This run uses the ASAP7 PDK with modified .lib files. The gates' delay, capacitance and power values were changed, so the results differ from those of the original ASAP7. The other PDK files (.lef, .gds, wire RC) are unchanged.

==> src/rtl/sram_port_arbiter.sv <==
// Two-requester round-robin arbiter in front of a single-port SRAM macro.
// Reads return one cycle after acceptance on a shared response bus tagged per requester.
module sram_port_arbiter #(
  parameter int ADDR_WIDTH = 5,
  parameter int DATA_WIDTH = 32,
  parameter int MASK_WIDTH = 4,
  parameter int CNT_WIDTH  = 16
) (
  input  logic                  clk,
  input  logic                  rst,
  input  logic                  en,
  input  logic                  r0_valid,
  output logic                  r0_ready,
  input  logic [ADDR_WIDTH-1:0] r0_addr,
  input  logic [DATA_WIDTH-1:0] r0_data,
  input  logic                  r0_we,
  input  logic [MASK_WIDTH-1:0] r0_wmask,
  output logic                  r0_rsp_valid,
  input  logic                  r1_valid,
  output logic                  r1_ready,
  input  logic [ADDR_WIDTH-1:0] r1_addr,
  input  logic [DATA_WIDTH-1:0] r1_data,
  input  logic                  r1_we,
  input  logic [MASK_WIDTH-1:0] r1_wmask,
  output logic                  r1_rsp_valid,
  output logic [DATA_WIDTH-1:0] rsp_data,
  output logic [ADDR_WIDTH-1:0] sram_addr,
  output logic [DATA_WIDTH-1:0] sram_din,
  output logic                  sram_we,
  output logic [MASK_WIDTH-1:0] sram_wmask,
  input  logic [DATA_WIDTH-1:0] sram_dout,
  output logic [CNT_WIDTH-1:0]  r0_grants,
  output logic [CNT_WIDTH-1:0]  r1_grants
);

  logic                 r_ptr;
  logic                 r_rsp_vld_p1;
  logic                 r_rsp_id_p1;
  logic [CNT_WIDTH-1:0] r_r0_grants;
  logic [CNT_WIDTH-1:0] r_r1_grants;

  logic w_ok;
  logic w_gnt0;
  logic w_gnt1;
  logic w_acc;
  logic w_rsp;

  function automatic logic [CNT_WIDTH-1:0] sat_inc(input logic [CNT_WIDTH-1:0] c);
    return (&c) ? c : c + CNT_WIDTH'(1);
  endfunction

  // Stage p0: grant decision and macro drive, all combinational in the acceptance cycle
  assign w_ok   = en & ~rst;
  assign w_gnt0 = w_ok & r0_valid & (~r1_valid | ~r_ptr);
  assign w_gnt1 = w_ok & r1_valid & (~r0_valid |  r_ptr);
  assign w_acc  = w_gnt0 | w_gnt1;

  assign r0_ready = w_gnt0;
  assign r1_ready = w_gnt1;

  always_comb begin
    sram_addr  = '0;
    sram_din   = '0;
    sram_we    = 1'b0;
    sram_wmask = '0;
    if (w_gnt0) begin
      sram_addr  = r0_addr;
      sram_din   = r0_data;
      sram_we    = r0_we;
      sram_wmask = r0_wmask;
    end else if (w_gnt1) begin
      sram_addr  = r1_addr;
      sram_din   = r1_data;
      sram_we    = r1_we;
      sram_wmask = r1_wmask;
    end
  end

  always_ff @(posedge clk) begin
    if (rst) begin
      r_ptr        <= 1'b0;
      r_rsp_vld_p1 <= 1'b0;
      r_rsp_id_p1  <= 1'b0;
      r_r0_grants  <= '0;
      r_r1_grants  <= '0;
    end else begin
      if (w_gnt0) begin
        r_ptr       <= 1'b1;
        r_r0_grants <= sat_inc(r_r0_grants);
      end else if (w_gnt1) begin
        r_ptr       <= 1'b0;
        r_r1_grants <= sat_inc(r_r1_grants);
      end
      r_rsp_vld_p1 <= w_acc & ~sram_we;
      r_rsp_id_p1  <= w_gnt1;
    end
  end

  // Stage p1: macro data returns; reset in this cycle drops the response
  assign w_rsp        = r_rsp_vld_p1 & ~rst;
  assign r0_rsp_valid = w_rsp & ~r_rsp_id_p1;
  assign r1_rsp_valid = w_rsp &  r_rsp_id_p1;
  assign rsp_data     = w_rsp ? sram_dout : '0;

  assign r0_grants = r_r0_grants;
  assign r1_grants = r_r1_grants;

endmodule
==> config.mk <==
export PLATFORM = asap7
export DESIGN_NAME = sram_port_arbiter
export DESIGN_NICKNAME = d
export VERILOG_FILES = /design/src/rtl/sram_port_arbiter.sv
export SDC_FILE = /design/constraint.sdc
export NUM_CORES = 1
export LEC_CHECK = 0
export BUFFER_PORTS_ARGS = -buffer_cell BUFx2_ASAP7_75t_R
export CAP_MARGIN = 40
export CORE_MARGIN = 1
export CORE_UTILIZATION = 41
export CORNER = TC
export CTS_CLUSTER_SIZE = 25
export DETAILED_ROUTE_END_ITERATION = 16
export PLACE_DENSITY = 0.85
export SLEW_MARGIN = 20
export SYNTH_ARGS = -nofsm -noshare
export SYNTH_HDL_FRONTEND = slang
export SYNTH_SLANG_ARGS = --single-unit
export TC_NLDM_LIB_FILES = /design/modified/asap7sc7p5t_AO_RVT_TT_nldm_211120.lib /design/modified/asap7sc7p5t_INVBUF_RVT_TT_nldm_220122.lib /design/modified/asap7sc7p5t_OA_RVT_TT_nldm_211120.lib /design/modified/asap7sc7p5t_SIMPLE_RVT_TT_nldm_211120.lib /design/modified/asap7sc7p5t_SEQ_RVT_TT_nldm_220123.lib
export TNS_END_PERCENT = 20
==> constraint.sdc <==
# times in ps, capacitances in fF
create_clock -name clk -period 380 [get_ports clk]
set_input_delay 57 -clock clk [delete_from_list [all_inputs] [get_ports clk]]
set_output_delay 57 -clock clk [all_outputs]
set_load 5 [all_outputs]
==> asap7_excerpts/config.mk <==
# From asap7/config.mk (excerpt)
# A value set with ?= is a default, which the design's own settings replace.
export DONT_USE_CELLS          = *x1p*_ASAP7* *xp*_ASAP7*
export DONT_USE_CELLS          += SDF* ICG*
export PLACE_DENSITY ?= 0.60
export MIN_ROUTING_LAYER       ?= M2
export MIN_CLK_ROUTING_LAYER   ?= M4
export MAX_ROUTING_LAYER       ?= M7
==> asap7_excerpts/tech.lef <==
# From asap7/lef/asap7_tech_1x_201209.lef (excerpt)
LAYER M2
  TYPE ROUTING ;
  DIRECTION HORIZONTAL ;
  WIDTH 0.018 ;
  PITCH 0.045 0.036 ;
END M2
LAYER M3
  TYPE ROUTING ;
  DIRECTION VERTICAL ;
  PITCH 0.036 ;
  WIDTH 0.018 ;
END M3
LAYER M4
  TYPE ROUTING ;
  DIRECTION HORIZONTAL ;
  PITCH 0.048 ;
  WIDTH 0.024 ;
END M4
LAYER M5
  TYPE ROUTING ;
  DIRECTION VERTICAL ;
  PITCH 0.048 ;
  WIDTH 0.024 ;
END M5
LAYER M6
  TYPE ROUTING ;
  DIRECTION HORIZONTAL ;
  PITCH 0.064 ;
  WIDTH 0.032 ;
END M6
LAYER M7
  TYPE ROUTING ;
  DIRECTION VERTICAL ;
  PITCH 0.064 ;
  WIDTH 0.032 ;
  TYPE ROUTING ;
  DIRECTION VERTICAL ;
END M7
# From asap7/lef/asap7sc7p5t_28_R_1x_220121a.lef (excerpt)
SITE asap7sc7p5t
  CLASS CORE ;
  SIZE 0.054 BY 0.270 ;
END asap7sc7p5t
==> asap7_excerpts/setRC.tcl <==
# From asap7/setRC.tcl (excerpt)
# Resistance in kohm and capacitance in fF, per um of wire. Final timing uses extracted values instead.
set_layer_rc -layer M2 -resistance 4.62311E-02 -capacitance 1.84542E-01
set_layer_rc -layer M3 -resistance 3.63251E-02 -capacitance 1.53955E-01
set_layer_rc -layer M4 -resistance 2.03083E-02 -capacitance 1.89434E-01
set_layer_rc -layer M5 -resistance 1.93005E-02 -capacitance 1.71593E-01
set_layer_rc -layer M6 -resistance 1.18619E-02 -capacitance 1.76146E-01
set_layer_rc -layer M7 -resistance 1.25311E-02 -capacitance 1.47030E-01
set_wire_rc -signal -resistance 3.23151E-02 -capacitance 1.73323E-01
set_wire_rc -clock -resistance 5.13971E-02 -capacitance 1.44549E-01
==> asap7_excerpts/modified/cells.lib <==
/* Modified .lib (not the original ASAP7 values) */
/* Excerpt of the modified library that the flow read. It holds, for a selection of cell families,
   the type with the most instances after synthesis (run 1). It also covers part of the worst setup
   path after layout (run 1). Some of that path's arcs have their delay table, with only the index
   points near the path's slews and loads. Of an arc's conditions, only those that set its delay on
   the path are kept. The other tables are samples, cut to their first index points. All files have
   the units and conditions of the first. Everything else is left out. */
/* /design/modified/asap7sc7p5t_AO_RVT_TT_nldm_211120.lib (modified) */
library (asap7sc7p5t_AO_RVT_TT_nldm_211120) {
  delay_model : table_lookup;
  capacitive_load_unit (1,ff);
  leakage_power_unit : "1pW";
  time_unit : "1ps";
  voltage_unit : "1V";
  input_threshold_pct_fall : 50;
  input_threshold_pct_rise : 50;
  nom_voltage : 0.7;
  output_threshold_pct_fall : 50;
  output_threshold_pct_rise : 50;
  slew_lower_threshold_pct_fall : 10;
  slew_lower_threshold_pct_rise : 10;
  slew_upper_threshold_pct_fall : 90;
  slew_upper_threshold_pct_rise : 90;
  lu_table_template (delay_template_7x7_x1) {
    variable_1 : input_net_transition;
    variable_2 : total_output_net_capacitance;
  }
  power_lut_template (power_template_7x7_x1) {
    variable_1 : input_transition_time;
    variable_2 : total_output_net_capacitance;
  }
  cell (AO32x1_ASAP7_75t_R) {
    area : 0.11664;
    leakage_power () {
      value : 179.611;
    }
    pin (Y) {
      direction : output;
      function : "(A1 * A2 * A3) + (B1 * B2)";
      timing () {
        related_pin : "A3";
        timing_sense : positive_unate;
        timing_type : combinational;
        when : "(A1 * A2 * B1 * !B2)";
        cell_fall (delay_template_7x7_x1) {
          index_1 ("40, 80, 160");
          index_2 ("1.44, 2.88");
          values ( \
            "42.5311, 48.2796", \
            "51.0664, 56.99", \
            "63.6549, 69.8468" \
          );
        }
      }
      internal_power () {
        related_pin : "B2";
        when : "(!A1 * !A2 * !A3 * B1)";
        rise_power (power_template_7x7_x1) {
          index_1 ("5, 10, 20");
          index_2 ("0.72, 1.44, 2.88");
          values ( \
            "0.0914324, 0.0947485, 0.0981652", \
            "0.089186, 0.0924639, 0.0959669", \
            "0.085739, 0.0881873, 0.0907764" \
          );
        }
      }
    }
    pin (A1) {
      direction : input;
      capacitance : 0.537567;
    }
    pin (A2) {
      direction : input;
      capacitance : 0.446053;
    }
    pin (A3) {
      direction : input;
      capacitance : 0.4979;
    }
    pin (B1) {
      direction : input;
      capacitance : 0.474065;
    }
    pin (B2) {
      direction : input;
      capacitance : 0.429212;
    }
  }
}
/* /design/modified/asap7sc7p5t_INVBUF_RVT_TT_nldm_220122.lib (modified) */
library (asap7sc7p5t_INVBUF_RVT_TT_nldm_211120) {
  lu_table_template (delay_template_7x7_x1) {
    variable_1 : input_net_transition;
    variable_2 : total_output_net_capacitance;
  }
  cell (BUFx2_ASAP7_75t_R) {
    area : 0.0729;
    leakage_power () {
      value : 115.962;
    }
    pin (Y) {
      direction : output;
      function : "A";
    }
    pin (A) {
      direction : input;
      capacitance : 0.470166;
    }
  }
  cell (BUFx3_ASAP7_75t_R) {
    area : 0.08748;
    pin (Y) {
      direction : output;
      function : "A";
      timing () {
        related_pin : "A";
        timing_sense : positive_unate;
        timing_type : combinational;
        cell_fall (delay_template_7x7_x1) {
          index_1 ("20, 40, 80");
          index_2 ("1.44, 2.88, 5.76, 11.52, 23.04");
          values ( \
            "23.5641, 25.9329, 29.9309, 36.8894, 50.4631", \
            "30.2046, 32.6966, 36.8272, 43.9934, 57.4391", \
            "39.3781, 42.0591, 46.4306, 53.842, 67.4196" \
          );
        }
      }
    }
    pin (A) {
      direction : input;
      capacitance : 0.554039;
    }
  }
  cell (INVx1_ASAP7_75t_R) {
    area : 0.04374;
    leakage_power () {
      value : 87.4815;
    }
    pin (Y) {
      direction : output;
      function : "!A";
      timing () {
        related_pin : "A";
        timing_sense : negative_unate;
        timing_type : combinational;
        cell_rise (delay_template_7x7_x1) {
          index_1 ("5, 10");
          index_2 ("0.72, 1.44, 2.88");
          values ( \
            "6.90715, 9.84125, 15.5755", \
            "8.69936, 11.6159, 17.3129" \
          );
        }
      }
    }
    pin (A) {
      direction : input;
      capacitance : 0.700519;
    }
  }
}
/* /design/modified/asap7sc7p5t_OA_RVT_TT_nldm_211120.lib (modified) */
library (asap7sc7p5t_OA_RVT_TT_nldm_211120) {
  lu_table_template (delay_template_7x7_x1) {
    variable_1 : input_net_transition;
    variable_2 : total_output_net_capacitance;
  }
  cell (OA211x2_ASAP7_75t_R) {
    area : 0.11664;
    leakage_power () {
      value : 141.017;
    }
    pin (Y) {
      direction : output;
      function : "(A1 * B * C) + (A2 * B * C)";
      timing () {
        related_pin : "A1";
        timing_sense : positive_unate;
        timing_type : combinational;
        cell_fall (delay_template_7x7_x1) {
          index_1 ("5, 10");
          index_2 ("1.44, 2.88");
          values ( \
            "45.956, 51.7003", \
            "47.7104, 53.4116" \
          );
        }
      }
    }
    pin (A1) {
      direction : input;
      capacitance : 0.527139;
    }
    pin (A2) {
      direction : input;
      capacitance : 0.558261;
    }
    pin (B) {
      direction : input;
      capacitance : 0.425317;
    }
    pin (C) {
      direction : input;
      capacitance : 0.43681;
    }
  }
}
/* /design/modified/asap7sc7p5t_SIMPLE_RVT_TT_nldm_211120.lib (modified) */
library (asap7sc7p5t_SIMPLE_RVT_TT_nldm_211120) {
  lu_table_template (delay_template_7x7_x1) {
    variable_1 : input_net_transition;
    variable_2 : total_output_net_capacitance;
  }
  power_lut_template (power_template_7x7_x1) {
    variable_1 : input_transition_time;
    variable_2 : total_output_net_capacitance;
  }
  cell (AND2x2_ASAP7_75t_R) {
    area : 0.08748;
    leakage_power () {
      value : 130.314;
    }
    pin (Y) {
      direction : output;
      function : "(A * B)";
      timing () {
        related_pin : "A";
        timing_sense : positive_unate;
        timing_type : combinational;
        cell_rise (delay_template_7x7_x1) {
          index_1 ("5, 10, 20");
          index_2 ("1.44, 2.88");
          values ( \
            "26.4892, 31.3737", \
            "28.1403, 33.0102", \
            "31.2873, 36.1488" \
          );
        }
      }
      internal_power () {
        related_pin : "B";
        rise_power (power_template_7x7_x1) {
          index_1 ("5, 10");
          index_2 ("1.44, 2.88");
          values ( \
            "0.133074, 0.139098", \
            "0.130503, 0.136462" \
          );
        }
      }
    }
    pin (A) {
      direction : input;
      capacitance : 0.449493;
    }
    pin (B) {
      direction : input;
      capacitance : 0.489479;
    }
  }
  cell (NAND2x1_ASAP7_75t_R) {
    area : 0.08748;
    leakage_power () {
      value : 145.977;
    }
    pin (Y) {
      direction : output;
      function : "(!A) + (!B)";
      timing () {
        related_pin : "A";
        timing_sense : negative_unate;
        timing_type : combinational;
        cell_rise (delay_template_7x7_x1) {
          index_1 ("5, 10");
          index_2 ("0.72, 1.44");
          values ( \
            "9.13185, 11.7403", \
            "10.6414, 13.3355" \
          );
        }
      }
    }
    pin (A) {
      direction : input;
      capacitance : 0.881263;
    }
    pin (B) {
      direction : input;
      capacitance : 0.881395;
    }
  }
  cell (NOR2x1_ASAP7_75t_R) {
    area : 0.08748;
    leakage_power () {
      value : 151.816;
    }
    pin (Y) {
      direction : output;
      function : "(!A * !B)";
      timing () {
        related_pin : "A";
        timing_sense : negative_unate;
        timing_type : combinational;
        cell_rise (delay_template_7x7_x1) {
          index_1 ("5, 10");
          index_2 ("0.72, 1.44, 2.88");
          values ( \
            "10.6356, 13.8507, 20.1845", \
            "12.3586, 15.5991, 21.9659" \
          );
        }
      }
    }
    pin (A) {
      direction : input;
      capacitance : 1.05143;
    }
    pin (B) {
      direction : input;
      capacitance : 1.06804;
    }
  }
  cell (OR3x1_ASAP7_75t_R) {
    area : 0.08748;
    leakage_power () {
      value : 105.702;
    }
    pin (Y) {
      direction : output;
      function : "(A) + (B) + (C)";
      timing () {
        related_pin : "A";
        timing_sense : positive_unate;
        timing_type : combinational;
        cell_rise (delay_template_7x7_x1) {
          index_1 ("5, 10");
          index_2 ("0.72, 1.44");
          values ( \
            "13.4377, 16.5286", \
            "15.1302, 18.2152" \
          );
        }
      }
    }
    pin (A) {
      direction : input;
      capacitance : 0.627;
    }
    pin (B) {
      direction : input;
      capacitance : 0.586246;
    }
    pin (C) {
      direction : input;
      capacitance : 0.586549;
    }
  }
  cell (XNOR2x1_ASAP7_75t_R) {
    area : 0.17496;
    leakage_power () {
      value : 418.226;
    }
    pin (Y) {
      direction : output;
      function : "(A * B) + (!A * !B)";
      timing () {
        related_pin : "A";
        timing_sense : positive_unate;
        timing_type : combinational;
        when : "B";
        cell_rise (delay_template_7x7_x1) {
          index_1 ("5, 10, 20");
          index_2 ("0.72, 1.44");
          values ( \
            "30.1153, 33.5102", \
            "32.3581, 35.6037", \
            "37.249, 40.4783" \
          );
        }
      }
    }
    pin (A) {
      direction : input;
      capacitance : 1.35241;
    }
    pin (B) {
      direction : input;
      capacitance : 1.34955;
    }
  }
}
/* /design/modified/asap7sc7p5t_SEQ_RVT_TT_nldm_220123.lib (modified) */
library (asap7sc7p5t_SEQ_RVT_TT_nldm_220123) {
  lu_table_template (delay_template_7x7) {
    variable_1 : input_net_transition;
    variable_2 : total_output_net_capacitance;
  }
  power_lut_template (passive_power_template_7x1) {
    variable_1 : input_transition_time;
  }
  cell (DFFHQNx1_ASAP7_75t_R) {
    area : 0.2916;
    leakage_power () {
      value : 204.466;
    }
    pin (QN) {
      direction : output;
      function : "IQN";
      timing () {
        related_pin : "CLK";
        timing_sense : non_unate;
        timing_type : rising_edge;
        cell_fall (delay_template_7x7) {
          index_1 ("20, 40");
          index_2 ("0.72, 1.44, 2.88");
          values ( \
            "57.4636, 63.4289, 72.9079", \
            "63.8905, 69.8465, 79.3236" \
          );
        }
      }
    }
    pin (CLK) {
      direction : input;
      capacitance : 0.375041;
      internal_power () {
        when : "(!D * !QN)";
        fall_power (passive_power_template_7x1) {
          index_1 ("5, 10, 20");
          values ( \
            "0.608267, 0.604629, 0.598376" \
          );
        }
      }
    }
    pin (D) {
      direction : input;
      capacitance : 0.441469;
    }
    ff (IQN,IQNN) {
      clocked_on : "CLK";
      next_state : "!D";
    }
  }
}
Results with the modified .lib:
* Use of the excerpt's cells after synthesis (run 1)
Instances and area:
- AO32x1 | count 43, total area 5.016 µm²
- INVx1 | count 43, total area 1.881 µm²
- AND2x2 | count 41, total area 3.587 µm²
- DFFHQNx1 | count 35, total area 10.206 µm²
- BUFx2 | count 26, total area 1.895 µm²
- OR3x1 | count 14, total area 1.225 µm²
- OA211x2 | count 13, total area 1.516 µm²
- NOR2x1 | count 9, total area 0.787 µm²
- XNOR2x1 | count 6, total area 1.050 µm²
- NAND2x1 | count 4, total area 0.350 µm²
- BUFx3 | count 2, total area 0.175 µm²
- types not in the excerpt (16) | count 70, total area 7.917 µm²
- all cells | count 306, total area 35.604 µm²

* Cell delays on the worst setup path of the routed design (run 1)
With extracted wires. A load is pins plus wire; the timer also models wire resistance, so a delay can differ from the table's value at that load.
Start of the path: path type flip-flop to output port, launch clock arrival 51.8 ps
Arc by arc:
- DFFHQNx1 | timing arc CLK to QN, transitions rise to fall, input wire delay 0.0 ps, input slew 28.5 ps, output load 1.21 fF, cell delay 64.3 ps
- BUFx3 | timing arc A to Y, transitions fall to fall, input wire delay 0.1 ps, input slew 26.0 ps, output load 1.42 fF, cell delay 25.5 ps
- OA211x2 | timing arc A1 to Y, transitions fall to fall, input wire delay 0.1 ps, input slew 9.0 ps, output load 2.00 fF, cell delay 49.5 ps
- BUFx3 | timing arc A to Y, transitions fall to fall, input wire delay 0.1 ps, input slew 25.3 ps, output load 14.91 fF, cell delay 40.2 ps
- AO32x1 | timing arc A3 to Y, transitions fall to fall, input wire delay 3.2 ps, input slew 45.9 ps, output load 1.95 fF, cell delay 45.8 ps
- BUFx3 | timing arc A to Y, transitions fall to fall, input wire delay 0.1 ps, input slew 21.8 ps, output load 5.42 fF, cell delay 29.6 ps
At the end point: data arrival time 311.2 ps, required time 323.0 ps, setup slack 11.8 ps

Results with the modified .lib:
==> results of run 1 <==
==> through the flow <==
step / setup WS (ps) / instances / hold slack, ps / area [um2]
after floorplan: 20.2 / 306 / 62.4 / 35.6
after global placement: 33.1 / 594 / 65.3 / 53.8
after detailed placement: 25.8 / 594 / 67.1 / 53.8
after CTS: 3.50 / 604 / 32.6 / 54.8
after global routing: 0.206 / 605 / 31.3 / 55.0
final: 11.8 / 605 / 32.7 / 55.0
==> power breakdown <==
part	switching, mW	total (mW)	internal [mW]	leakage [nW]
logic	0.0404	0.0757	0.0352	51.0
clock network	0.0303	0.0615	0.0312	0.667
registers	0.000571	0.117	0.116	6.83
total	0.0713	0.254	0.182	58.5
==> state kept, by name, indices dropped and copies added (netlist names) <==
register / count
r_ptr: 1
r_rsp_vld_p1: 1
r0_grants: 16
r1_grants: 16
r_rsp_id_p1: 1
==> logic make-up (layout without fill, tap and decap cells) <==
group           count (synthesis)  in the layout  share of synthesized area
buf+inv                        73            304                      0.119
xor+xnor                        7              7                     0.0340
flops                          35             35                      0.287
simple gates                  105            105                      0.280
compound gates                 86             86                      0.281
==> final timing paths <==
kind	end	slack (ps)	cells past startpoint
setup / recovery	sram_we	12	5
hold / removal	r_rsp_vld_p1$_SDFF_PP0_	33	3
setup reg to reg	r1_grants[1]$_SDFFE_PP0P_	21	5
hold reg to reg	r1_grants[15]$_SDFFE_PP0P_	66	1
==> layout by cell type, fill, tap and decap left out <==
cell and instances:
AO32x1 43, AND5x1 4, OA21x2 1, OR2x2 5, INVx2 1, AND2x2 41, NAND2x2 1, OR2x4 1
AOI21x1 5, BUFx3 22, INVx1 42, AND3x1 8, OR4x1 6, NOR3x1 4, BUFx2 236, BUFx6f 1
OR5x2 1, NOR2x1 9, OA211x2 13, DFFHQNx1 35, AO211x2 2, AO21x1 9, OR5x1 6, XNOR2x2 1
OR3x2 2, NAND2x1 3, OAI21x1 13, OR3x1 14, BUFx10 2, XNOR2x1 6
==> worst max-delay path: cells and delay by family, from the launching register on <==
| kind | cells | cell delay, ps |
|---|---|---|
| buffers and inverters | 3 | 95 |
| flip-flops | 1 | 64 |
| AO/OA/AOI/OAI | 2 | 95 |
==> synth_stat cells (4+ instances only) <==
master / instances
OR5x1: 6
INVx1: 43
NOR3x1: 4
OR4x1: 6
BUFx2: 26
NAND2x1: 4
OAI21x1: 13
NOR2x1: 9
OR3x1: 14
AND2x2: 41
AOI21x1: 5
AND3x1: 8
AO21x1: 9
AO32x1: 43
OR2x2: 5
OA211x2: 13
AND5x1: 4
DFFHQNx1: 35
XNOR2x1: 6
==> final cells by class <==
type | instances | area (um2) | area share
clock buffers | 8 | 0.714 | 0.0130
repair buffers | 253 | 19.0 | 0.345
well taps | 68 | 1.98 | 0.0361
multi-input cells | 198 | 21.2 | 0.386
inverters | 43 | 1.90 | 0.0345
flip-flops and latches | 35 | 10.2 | 0.186
==> metal layers <==
metal | global-route usage | up-vias | wire (um)
M5 | 0.0570 | 0 | 117
M6 | 0 | 0 | 0
M4 | 0.0700 | 125 | 276
M7 | 0 | - | 0
M3 | 0.224 | 412 | 541
M1 | - | 1555 | -
M2 | 0.245 | 2016 | 387
==> what timing repair did <==
action / CTS / global route
hold buffers: 0 / 0
setup buffers: 1 / 1
gates cloned: 1 / 0
endpoints found under the setup margin: 42 / 34
gates resized for setup: 3 / 3
==> summary.md, run 1 <==
| Metric | Value |
|---|---|
| FP Rows | 34 |
| Synth top area cells | DFFHQNx1 29%, AO32x1 14%, AND2x2 10% |
| PD cells | 4620 nW/um2 |
| Die Width | 11.3 um |
| Mean Syn Cell Area | 0.116 um2 |
| CTS tree | built |
| Async SR Flop Fraction | 0 |
| Worst slew pin tran | 123 ps |
| Cell chain of the critical path | BUFx3 -> OA211x2 -> BUFx3 -> AO32x1 -> BUFx3 |
| Final antenna-violating net count | 0 |
| H-Tree Depth | 2 |
| Sequential share of the synthesized area | 0.287 |
| Post-layout util | 0.645 |
| WL/cell | 2.19 um |
| Rel. slew slack | 0.616 |
| # fillers | 503 |
| Max cap viols | 0 |
| Max Buffers Root-to-Sink | 2 |
| DRC viols | 0 |
| Peak supply drop | 0.00134 V |
| Ys Warns | 1 |
| First-pass GRT wire length | 1930 um |
| Leakage | 58.5 nW |
| Die ar. | 128 um2 |
| CP required | 323 ps |
| Syn Inst Count | 306 |
| Number of global-route vias before repair | 3882 |
| Boundary Pins | 231 |
| TritonRoute pass-1 iters | 5 |
| Crit path kind | flip-flop to output pin |
| Crit-path most repeated cell | BUFx3 |
| Post-route setup TNS | 0 ps |
| Mapped Area | 35.6 um2 |
| Buffers on Ports | 230 |
| Vias/cell | 6.79 |
| Main synth FF type | DFFHQNx1 |
| Tcrit/Tclk final | 0.969 |
| Slew Limit Fails | 0 |
| Nets@finish | 657 |
| Minimum clock period | 368 ps |
| Fmax | 2720 MHz |
| Clock Latency Late Sink | 53 ps |
| Area grow syn2layout | 54.4% |
| Final WL | 1320 um |
| Largest net degree at the start of global routing | 47 |
| Clock tree root driver cell | BUFx2 |
| Total Routing Usage GR | 0.120 |
| CP startpoint kind | flip-flop |
| Worst hold start | r1_we |
| Final hold viol count | 0 |
| Initial Utilization | 0.418 |
| Worst clock skew | 4.07 ps |
| Worst setup path start | r_ptr$_SDFFE_PP0P_ |
| Core box area | 85.3 um2 |
| Clock slew at reported path FFs | 29 ps |
| Die Y | 11.3 um |
| Routed vias | 4108 |
| Total power draw | 0.254 mW |
| Post-DP HPWL | 1100 um |
| Net count after synthesis | 427 |
| Crit-path max FO | 22 |
| RSZ-0062 raised after global routing | false |
| Total CTS buffers | 5 |
| Hold Path Class | input port to flip-flop |
| Fraction of layout cells with a size suffix above 1 | 0.615 |
| Reg2Reg Launch Point | r1_grants[4]$_SDFFE_PP0P_ |
| N_diodes | 0 |
| Seq cells post-synth | 35 |
| Gp weighted congestion | 0.630 |
| Status | finished clean |
| Netlist cell types | 27 |
| Max stage delay cell, worst path | DFFHQNx1 |
| Critical Path Max Stage Delay | 64 ps |
| Yosys top cell by area | DFFHQNx1 |
| Critical Path Sink Type | output pin |
| Final global-route overflow total | 0 |
| Worst EP arrival | 311 ps |
| Final setup fails | 0 |
| Yosys top cell area share | 0.287 |
| Number of clock sinks | 35 |
| DR iter-0 viols | 76 |
No activity file was read; power rests on OpenSTA's default activity.
==> run 2: changes to the inputs <==
--- a/config.mk
+++ b/config.mk
@@ -5,14 +5,15 @@
 export SDC_FILE = /design/constraint.sdc
 export NUM_CORES = 1
 export LEC_CHECK = 0
+export ABC_AREA = 1
 export BUFFER_PORTS_ARGS = -buffer_cell BUFx2_ASAP7_75t_R
 export CAP_MARGIN = 40
 export CORE_MARGIN = 1
-export CORE_UTILIZATION = 41
+export CORE_UTILIZATION = 46
 export CORNER = TC
 export CTS_CLUSTER_SIZE = 25
 export DETAILED_ROUTE_END_ITERATION = 16
-export PLACE_DENSITY = 0.85
+export PLACE_DENSITY = 0.86
 export SLEW_MARGIN = 20
 export SYNTH_ARGS = -nofsm -noshare
 export SYNTH_HDL_FRONTEND = slang
Results with the modified .lib:
==> run 2 against run 1 <==
Cell count grew 26%. Via count up 16%. Register-to-register slack better by 23 ps. Combinational power rose by 9.2%. First-iteration DRC count down 22%. Global-route usage shrank 1.4 points. Largest power group unchanged. Wire length up 4.1%.
==> summary.md, run 2 <==
| Metric | Value |
|---|---|
| Max Buffers Root-to-Sink | 2 (unchanged) |
| Slew Limit Fails | 0 (unchanged) |
| Gp weighted congestion | 0.599 (was 0.630) |
| Final WL | 1380 um (was 1320 um) |
| Vias/cell | 6.26 (was 6.79) |
| Cell with the most instances after synthesis | INVx1 |
| Core box area | 102 um2 (was 85.3 um2) |
| Minimum clock period | 364 ps (was 368 ps) |
| Adder-cell share of the synthesized area | 0 (unchanged) |
| Mean Syn Cell Area | 0.103 um2 (was 0.116 um2) |
| Clock Latency Late Sink | 55 ps (was 53 ps) |
| Net count after synthesis | 593 (was 427) |
| Buffers on Ports | 230 (unchanged) |
| Fraction of layout cells with a size suffix above 1 | 0.401 (was 0.615) |
| Placed Area | 65.7 um2 (was 53.8 um2) |
| Crit path kind | flip-flop to output pin (unchanged) |
| Clock tree root driver cell | BUFx2 (unchanged) |
| DR iter-0 viols | 59 (was 76) |
| Leakage | 74.4 nW (was 58.5 nW) |
| Most frequent cells in the layout | 235 x BUFx2, 112 x INVx1, 96 x NAND2x1 (was 236 x BUFx2, 43 x AO32x1, 42 x INVx1) |
| Main synth FF type | DFFHQNx1 (unchanged) |
| Critical Path Max Stage Delay | 69 ps (was 64 ps) |
| Sequential share of the synthesized area | 0.210 (was 0.287) |
| Hold Path Class | input port to flip-flop (unchanged) |
| Postcts setup bufs | 0 (was 1) |
| H-Tree Depth | 2 (unchanged) |
| Post-synthesis simple-gate area fraction | 0.389 (was 0.280) |
| Post-route setup TNS | 0 ps (unchanged) |
| Rel. slew slack | 0.373 (was 0.616) |
| Synth top area cells | DFFHQNx1 21%, NAND2x1 17%, AO32x1 10% (was DFFHQNx1 29%, AO32x1 14%, AND2x2 10%) |
| Crit-path max FO | 43 (was 22) |
| Post-route insts no fill | 763 (was 605) |
| Final antenna-violating net count | 0 (unchanged) |
| Worst slew pin tran | 201 ps (was 123 ps) |
| Total CTS buffers | 5 (unchanged) |
| Critical Path Sink Type | output pin (unchanged) |
| Placed Instances | 755 (was 594) |
| Seq cells post-synth | 35 (unchanged) |
| Most common cell after layout, fill and taps aside | BUFx2 (unchanged) |
| WL/cell | 1.80 um (was 2.19 um) |
| DRC viols | 0 (unchanged) |
| Cell chain of the critical path | INVx1 -> NAND2x1 -> AND2x4 -> NAND2x2 -> INVx4 -> AO21x1 -> BUFx2 (was BUFx3 -> OA211x2 -> BUFx3 -> AO32x1 -> BUFx3) |
| Crit path max-delay family | simple AND/OR/NAND/NOR gates (was buffers and inverters) |
| CP startpoint kind | flip-flop (unchanged) |
| Number of global-route vias before repair | 4670 (was 3882) |
| First-pass GRT wire length | 2110 um (was 1930 um) |
| Post-DP HPWL | 1150 um (was 1100 um) |
| Status | finished clean (unchanged) |
| Die Width | 12.3 um (was 11.3 um) |
| Worst EP arrival | 307 ps (was 311 ps) |
| Final hold slack | 29.0 ps (was 32.7 ps) |
| Async SR Flop Fraction | 0 (unchanged) |
| Max stage delay cell, worst path | DFFHQNx1 (unchanged) |
| Post-synthesis xor/xnor area fraction | 0.0396 (was 0.0340) |
| Largest net degree at the start of global routing | 65 (was 47) |
| Fmax | 2750 MHz (was 2720 MHz) |
| Ys Warns | 1 (unchanged) |
| FP Rows | 37 (was 34) |
| Most instantiated cells after synthesis | 112 x INVx1, 97 x NAND2x1, 42 x AO32x1 (was 43 x AO32x1, 43 x INVx1, 41 x AND2x2) |
| Routed vias | 4779 (was 4108) |
| Clock slew at reported path FFs | 34 ps (was 29 ps) |
| RSZ-0062 raised after global routing | false (unchanged) |
| N_diodes | 0 (unchanged) |
| Crit path buffers/inverters | 3 (unchanged) |
| Final instance area | 66.9 um2 (was 55.0 um2) |
| CTS tree | built (unchanged) |
| Boundary Pins | 231 (unchanged) |
| Die Y | 12.3 um (was 11.3 um) |
| Peak supply drop | 0.00199 V (was 0.00134 V) |
| Area grow syn2layout | 37.8% (was 54.4%) |
| Netlist cell types | 27 (unchanged) |
| TritonRoute pass-1 iters | 4 (was 5) |
| Placement Setup Slack | 48.6 ps (was 25.8 ps) |
| Final setup fails | 0 (unchanged) |
| Max cap viols | 0 (unchanged) |
| Worst clock skew | 5.61 ps (was 4.07 ps) |
| Mapped Area | 48.6 um2 (was 35.6 um2) |
| Yosys top cell by area | DFFHQNx1 (unchanged) |
| Final global-route overflow total | 0 (unchanged) |
| Final hold viol count | 0 (unchanged) |
| Compound-gate portion of the synthesized area | 0.202 (was 0.281) |
| Largest family of logic cells by synthesized area | simple AND/OR/NAND/NOR gates (was compound AO/OA/AOI/OAI gates) |
| Tcrit/Tclk final | 0.958 (was 0.969) |
| Number of clock sinks | 35 (unchanged) |
| Initial Utilization | 0.476 (was 0.418) |
| Nets@finish | 809 (was 657) |
| Syn Inst Count | 472 (was 306) |
| CP required | 323 ps (about the same) |
| Die ar. | 151 um2 (was 128 um2) |
| PD cells | 4290 nW/um2 (was 4620 nW/um2) |
| Setup ws final | 15.9 ps (was 11.8 ps) |
| Yosys top cell area share | 0.210 (was 0.287) |
| Total Routing Usage GR | 0.106 (was 0.120) |
| Cts hold-fix bufs | 0 (unchanged) |
[run 2: cell count changes after synthesis, sizes merged, moves of 12 or more]
cell,previous run,this run
NAND2,4,101
NAND3,0,16
AOI21,5,32
OR3,16,36
XOR2,0,12
OA211,13,0
INV,43,116
NOR2,9,29
AND2,41,4
[run 2: worst reg2reg max path, stage delays in order (launching register included)]
cell,delay (ps)
DFFHQNx1,88
NOR2x2,35
NAND2x2,15
NOR2x2,27
NAND2x2,16
OAI21x1,96
NAND2x1,25
AOI21x1,16
[run 2: logic make-up after synthesis]
family	count (synthesis)
buffers and inverters	145
DFF	35
xor gates and xnor gates	12
and+or+nand+nor	195
AOI/OAI and AO/OA	85
[run 2: cell type report]
| class | count | area [um2] |
|---|---|---|
| Clock buffer | 7 | 1.01 |
| Clock inverter | 1 | 0.0583 |
| Fill cell | 588 | 35.0 |
| Inverter | 116 | 5.16 |
| Multi-Input combinational cell | 292 | 30.7 |
| Sequential cell | 35 | 10.2 |
| Tap cell | 74 | 2.16 |
| Timing Repair Buffer | 238 | 17.6 |
[run 2: where the power goes]
group          internal, mW  switching [mW]  total [mW]  leakage (nW)
logic                0.0353          0.0473      0.0827          66.3
registers             0.116        0.000785       0.117          6.83
clock network        0.0539          0.0341      0.0881          1.25
total                 0.205          0.0822       0.287          74.4
[run 2: per-layer routing]
layer | global-route usage | share of wire | up-vias | routed length [um]
M4 | 0.0375 | 0.15 | 119 | 207
M7 | 0 | 0 | - | 0
M1 | - | - | 1934 | -
M5 | 0.0388 | 0.068 | 0 | 94
M3 | 0.217 | 0.46 | 368 | 633
M2 | 0.224 | 0.32 | 2358 | 441
M6 | 0 | 0 | 0 | 0
[run 2: path summary, 6_finish.rpt]
path	start	endpoint	slack [ps]	cells after the start
max	r_ptr$_SDFFE_PP0P_	sram_we	16	7
min	r0_we	r_rsp_vld_p1$_SDFF_PP0_	29	5
max reg2reg	r0_grants[0]$_SDFFE_PP0P_	r0_grants[5]$_SDFFE_PP0P_	44	7
min reg2reg	r1_grants[15]$_SDFFE_PP0P_	r1_grants[15]$_SDFFE_PP0P_	60	1
[run 2: through the flow]
step	util	power, mW
finish	0.656	0.287
global placement	0.645	0.203
floorplan	-	0.171
CTS	0.656	0.289
global route	0.656	0.295
detailed placement	0.645	0.204
[run 2: repair_timing]
item,4_1_cts,5_1_grt
setup endpoints to repair,14,41
resized for setup,1,3
cloned,0,0
==> run 3: changes to the inputs <==
--- a/config.mk
+++ b/config.mk
@@ -11,9 +11,11 @@
 export CORE_MARGIN = 1
 export CORE_UTILIZATION = 46
 export CORNER = TC
+export CTS_BUF_LIST = BUFx8_ASAP7_75t_R BUFx16f_ASAP7_75t_R
 export CTS_CLUSTER_SIZE = 25
 export DETAILED_ROUTE_END_ITERATION = 16
 export PLACE_DENSITY = 0.86
+export SKIP_LAST_GASP = 1
 export SLEW_MARGIN = 20
 export SYNTH_ARGS = -nofsm -noshare
 export SYNTH_HDL_FRONTEND = slang
Results with the modified .lib:
==> run 3 against run 2 <==
Fmax fell by 1.2%. Core utilization rose by 0.16 points. First-iteration DRC count fell by 3.4%. Flip-flop and latch count did not move. Sequential share of layout area barely moved. Count of clock-buffer cells in the layout fell by 1. Largest cell class unchanged.
==> summary.md, run 3 (synthesis gave the netlist of run 2 again) <==
| Metric | Value |
|---|---|
| Buffers on Ports | 230 (unchanged) |
| Final setup fails | 0 (unchanged) |
| Placed Area | 65.7 um2 (unchanged) |
| Rel. slew slack | 0.371 (was 0.373) |
| Reg2Reg Launch Point | r_ptr$_SDFFE_PP0P_ (was r0_grants[0]$_SDFFE_PP0P_) |
| Max cap viols | 0 (unchanged) |
| Post-route insts no fill | 763 (unchanged) |
| Worst r2r path cells | 8 (was 7) |
| Worst clock skew | 2.30 ps (was 5.61 ps) |
| Cts hold-fix bufs | 0 (unchanged) |
| WL/cell | 1.80 um (about the same) |
| Post-route setup TNS | 0 ps (unchanged) |
| Flop-to-flop setup slack | 47 ps (was 44 ps) |
| Minimum clock period | 369 ps (was 364 ps) |
| Most frequent cells in the layout | 230 x BUFx2, 112 x INVx1, 97 x NAND2x1 (was 235 x BUFx2, 112 x INVx1, 96 x NAND2x1) |
| FP Rows | 37 (unchanged) |
| First-pass GRT wire length | 2120 um (was 2110 um) |
| Final hold slack | 40.0 ps (was 29.0 ps) |
| Peak supply drop | 0.00204 V (was 0.00199 V) |
| Total CTS buffers | 5 (unchanged) |
| Total power draw | 0.304 mW (was 0.287 mW) |
| Final global-route overflow total | 0 (unchanged) |
| Final antenna-violating net count | 0 (unchanged) |
| Fraction of layout cells with a size suffix above 1 | 0.399 (was 0.401) |
| Final hold viol count | 0 (unchanged) |
| Area grow syn2layout | 38.1% (was 37.8%) |
| N_diodes | 0 (unchanged) |
| Gp weighted congestion | 0.599 (unchanged) |
| Setup crit end | sram_din[26] (was sram_we) |
| Reg2reg end | r0_grants[13]$_SDFFE_PP0P_ (was r0_grants[5]$_SDFFE_PP0P_) |
| Number of clock sinks | 35 (unchanged) |
| Initial Utilization | 0.476 (unchanged) |
| Number of global-route vias before repair | 4669 (was 4670) |
| CP required | 323 ps (about the same) |
| Most common cell after layout, fill and taps aside | BUFx2 (unchanged) |
| DR iter-0 viols | 57 (was 59) |
| Nets@finish | 809 (unchanged) |
| Worst EP arrival | 312 ps (was 307 ps) |
| Total Routing Usage GR | 0.106 (about the same) |
| Vias/cell | 6.29 (was 6.26) |
| Status | finished clean (unchanged) |
| Worst slew pin tran | 201 ps (about the same) |
| Clock tree root driver cell | BUFx8 (was BUFx2) |
| Final instance area | 67.1 um2 (was 66.9 um2) |
| Clock Latency Late Sink | 50 ps (was 55 ps) |
| Hold Path Class | input port to flip-flop (unchanged) |
| TritonRoute pass-1 iters | 5 (was 4) |
| Clock slew at reported path FFs | 16 ps (was 34 ps) |
| H-Tree Depth | 2 (unchanged) |
| Largest net degree at the start of global routing | 65 (unchanged) |
| Final WL | 1370 um (was 1380 um) |
| RSZ-0062 raised after global routing | false (unchanged) |
| Leakage | 74.5 nW (was 74.4 nW) |
| Routed vias | 4799 (was 4779) |
| Post-DP HPWL | 1150 um (unchanged) |
| CP startpoint kind | flip-flop (unchanged) |
| DRC viols | 0 (unchanged) |
| CTS tree | built (unchanged) |
| Hold Path Stages | 5 (unchanged) |
| Boundary Pins | 231 (unchanged) |
| Slew Limit Fails | 0 (unchanged) |
| Tcrit/Tclk final | 0.970 (was 0.958) |
| Worst setup path start | r_ptr$_SDFFE_PP0P_ (unchanged) |
| PD cells | 4530 nW/um2 (was 4290 nW/um2) |
| Die Y | 12.3 um (unchanged) |
| Core box area | 102 um2 (unchanged) |
| Placement Setup Slack | 48.6 ps (unchanged) |
| Critical Path Sink Type | output pin (unchanged) |
| Post-layout util | 0.658 (was 0.656) |
| Crit path kind | flip-flop to output pin (unchanged) |
| Placed Instances | 755 (unchanged) |
| Fmax | 2710 MHz (was 2750 MHz) |
| Die ar. | 151 um2 (unchanged) |
| Setup ws final | 11.4 ps (was 15.9 ps) |
| # fillers | 591 (was 588) |
| Max Buffers Root-to-Sink | 2 (unchanged) |
| Die Width | 12.3 um (unchanged) |
| Crit-path max FO | 42 (was 43) |
run 3: changes by cell type in the layout (fill, tap and decap cells not counted):
cell,delta
BUFx8,+5
NAND2x2,-1
BUFx4f,+1
BUFx10,-1
INVx2,+1
NAND2x1,+1
BUFx2,-5
BUFx16f,+1
BUFx24,-1
BUFx6f,-1
run 3: final cells by class:
class | instances | area, um2 | share of cell area
Multi-Input combinational cell | 292 | 30.6 | 0.457
Clock buffer | 6 | 1.20 | 0.0178
Clock inverter | 2 | 0.117 | 0.00174
Tap cell | 74 | 2.16 | 0.0322
Sequential cell | 35 | 10.2 | 0.152
Inverter | 116 | 5.16 | 0.0769
Timing Repair Buffer | 238 | 17.6 | 0.263
run 3: routing by layer:
| metal | track usage | part of all wire | wire length, um | up-vias |
|---|---|---|---|---|
| M1 | - | - | - | 1934 |
| M2 | 0.223 | 0.32 | 435 | 2374 |
| M3 | 0.217 | 0.46 | 637 | 376 |
| M4 | 0.0351 | 0.15 | 207 | 115 |
| M5 | 0.0429 | 0.067 | 92 | 0 |
| M6 | 0 | 0 | 0 | 0 |
| M7 | 0 | 0 | 0 | - |
run 3: what timing repair did:
item,in CTS,in global routing
setup buffers,0,0
endpoints found under the hold margin,0,0
setup endpoints to repair,0,40
gates resized for setup,0,1
run 3: worst min-delay path by stage:
| stage | from | endpoint | slack (ps) |
|---|---|---|---|
| final | r0_we | r_rsp_vld_p1$_SDFF_PP0_ | 40 |
| after global routing | r0_we | r_rsp_vld_p1$_SDFF_PP0_ | 41 |
| after CTS | r0_we | r_rsp_vld_p1$_SDFF_PP0_ | 41 |
| after detailed placement | r1_grants[15]$_SDFFE_PP0P_ | r1_grants[15]$_SDFFE_PP0P_ | 61 |
| after global placement | r1_grants[15]$_SDFFE_PP0P_ | r1_grants[15]$_SDFFE_PP0P_ | 60 |
| after floorplan | r1_grants[15]$_SDFFE_PP0P_ | r1_grants[15]$_SDFFE_PP0P_ | 59 |
run 3: report_power, final:
part	total, mW	internal (mW)	switching [mW]
registers	0.118	0.117	0.000785
logic	0.0825	0.0352	0.0472
clock network	0.103	0.0673	0.0362
run 3: critical path: stages, from the launching register on:
cell and delay, ps:
DFFHQNx1 64, NAND2x1 10, AND2x2 28, NAND2x1 24
INVx1 15, BUFx4f 38, AO32x1 45, BUFx2 31
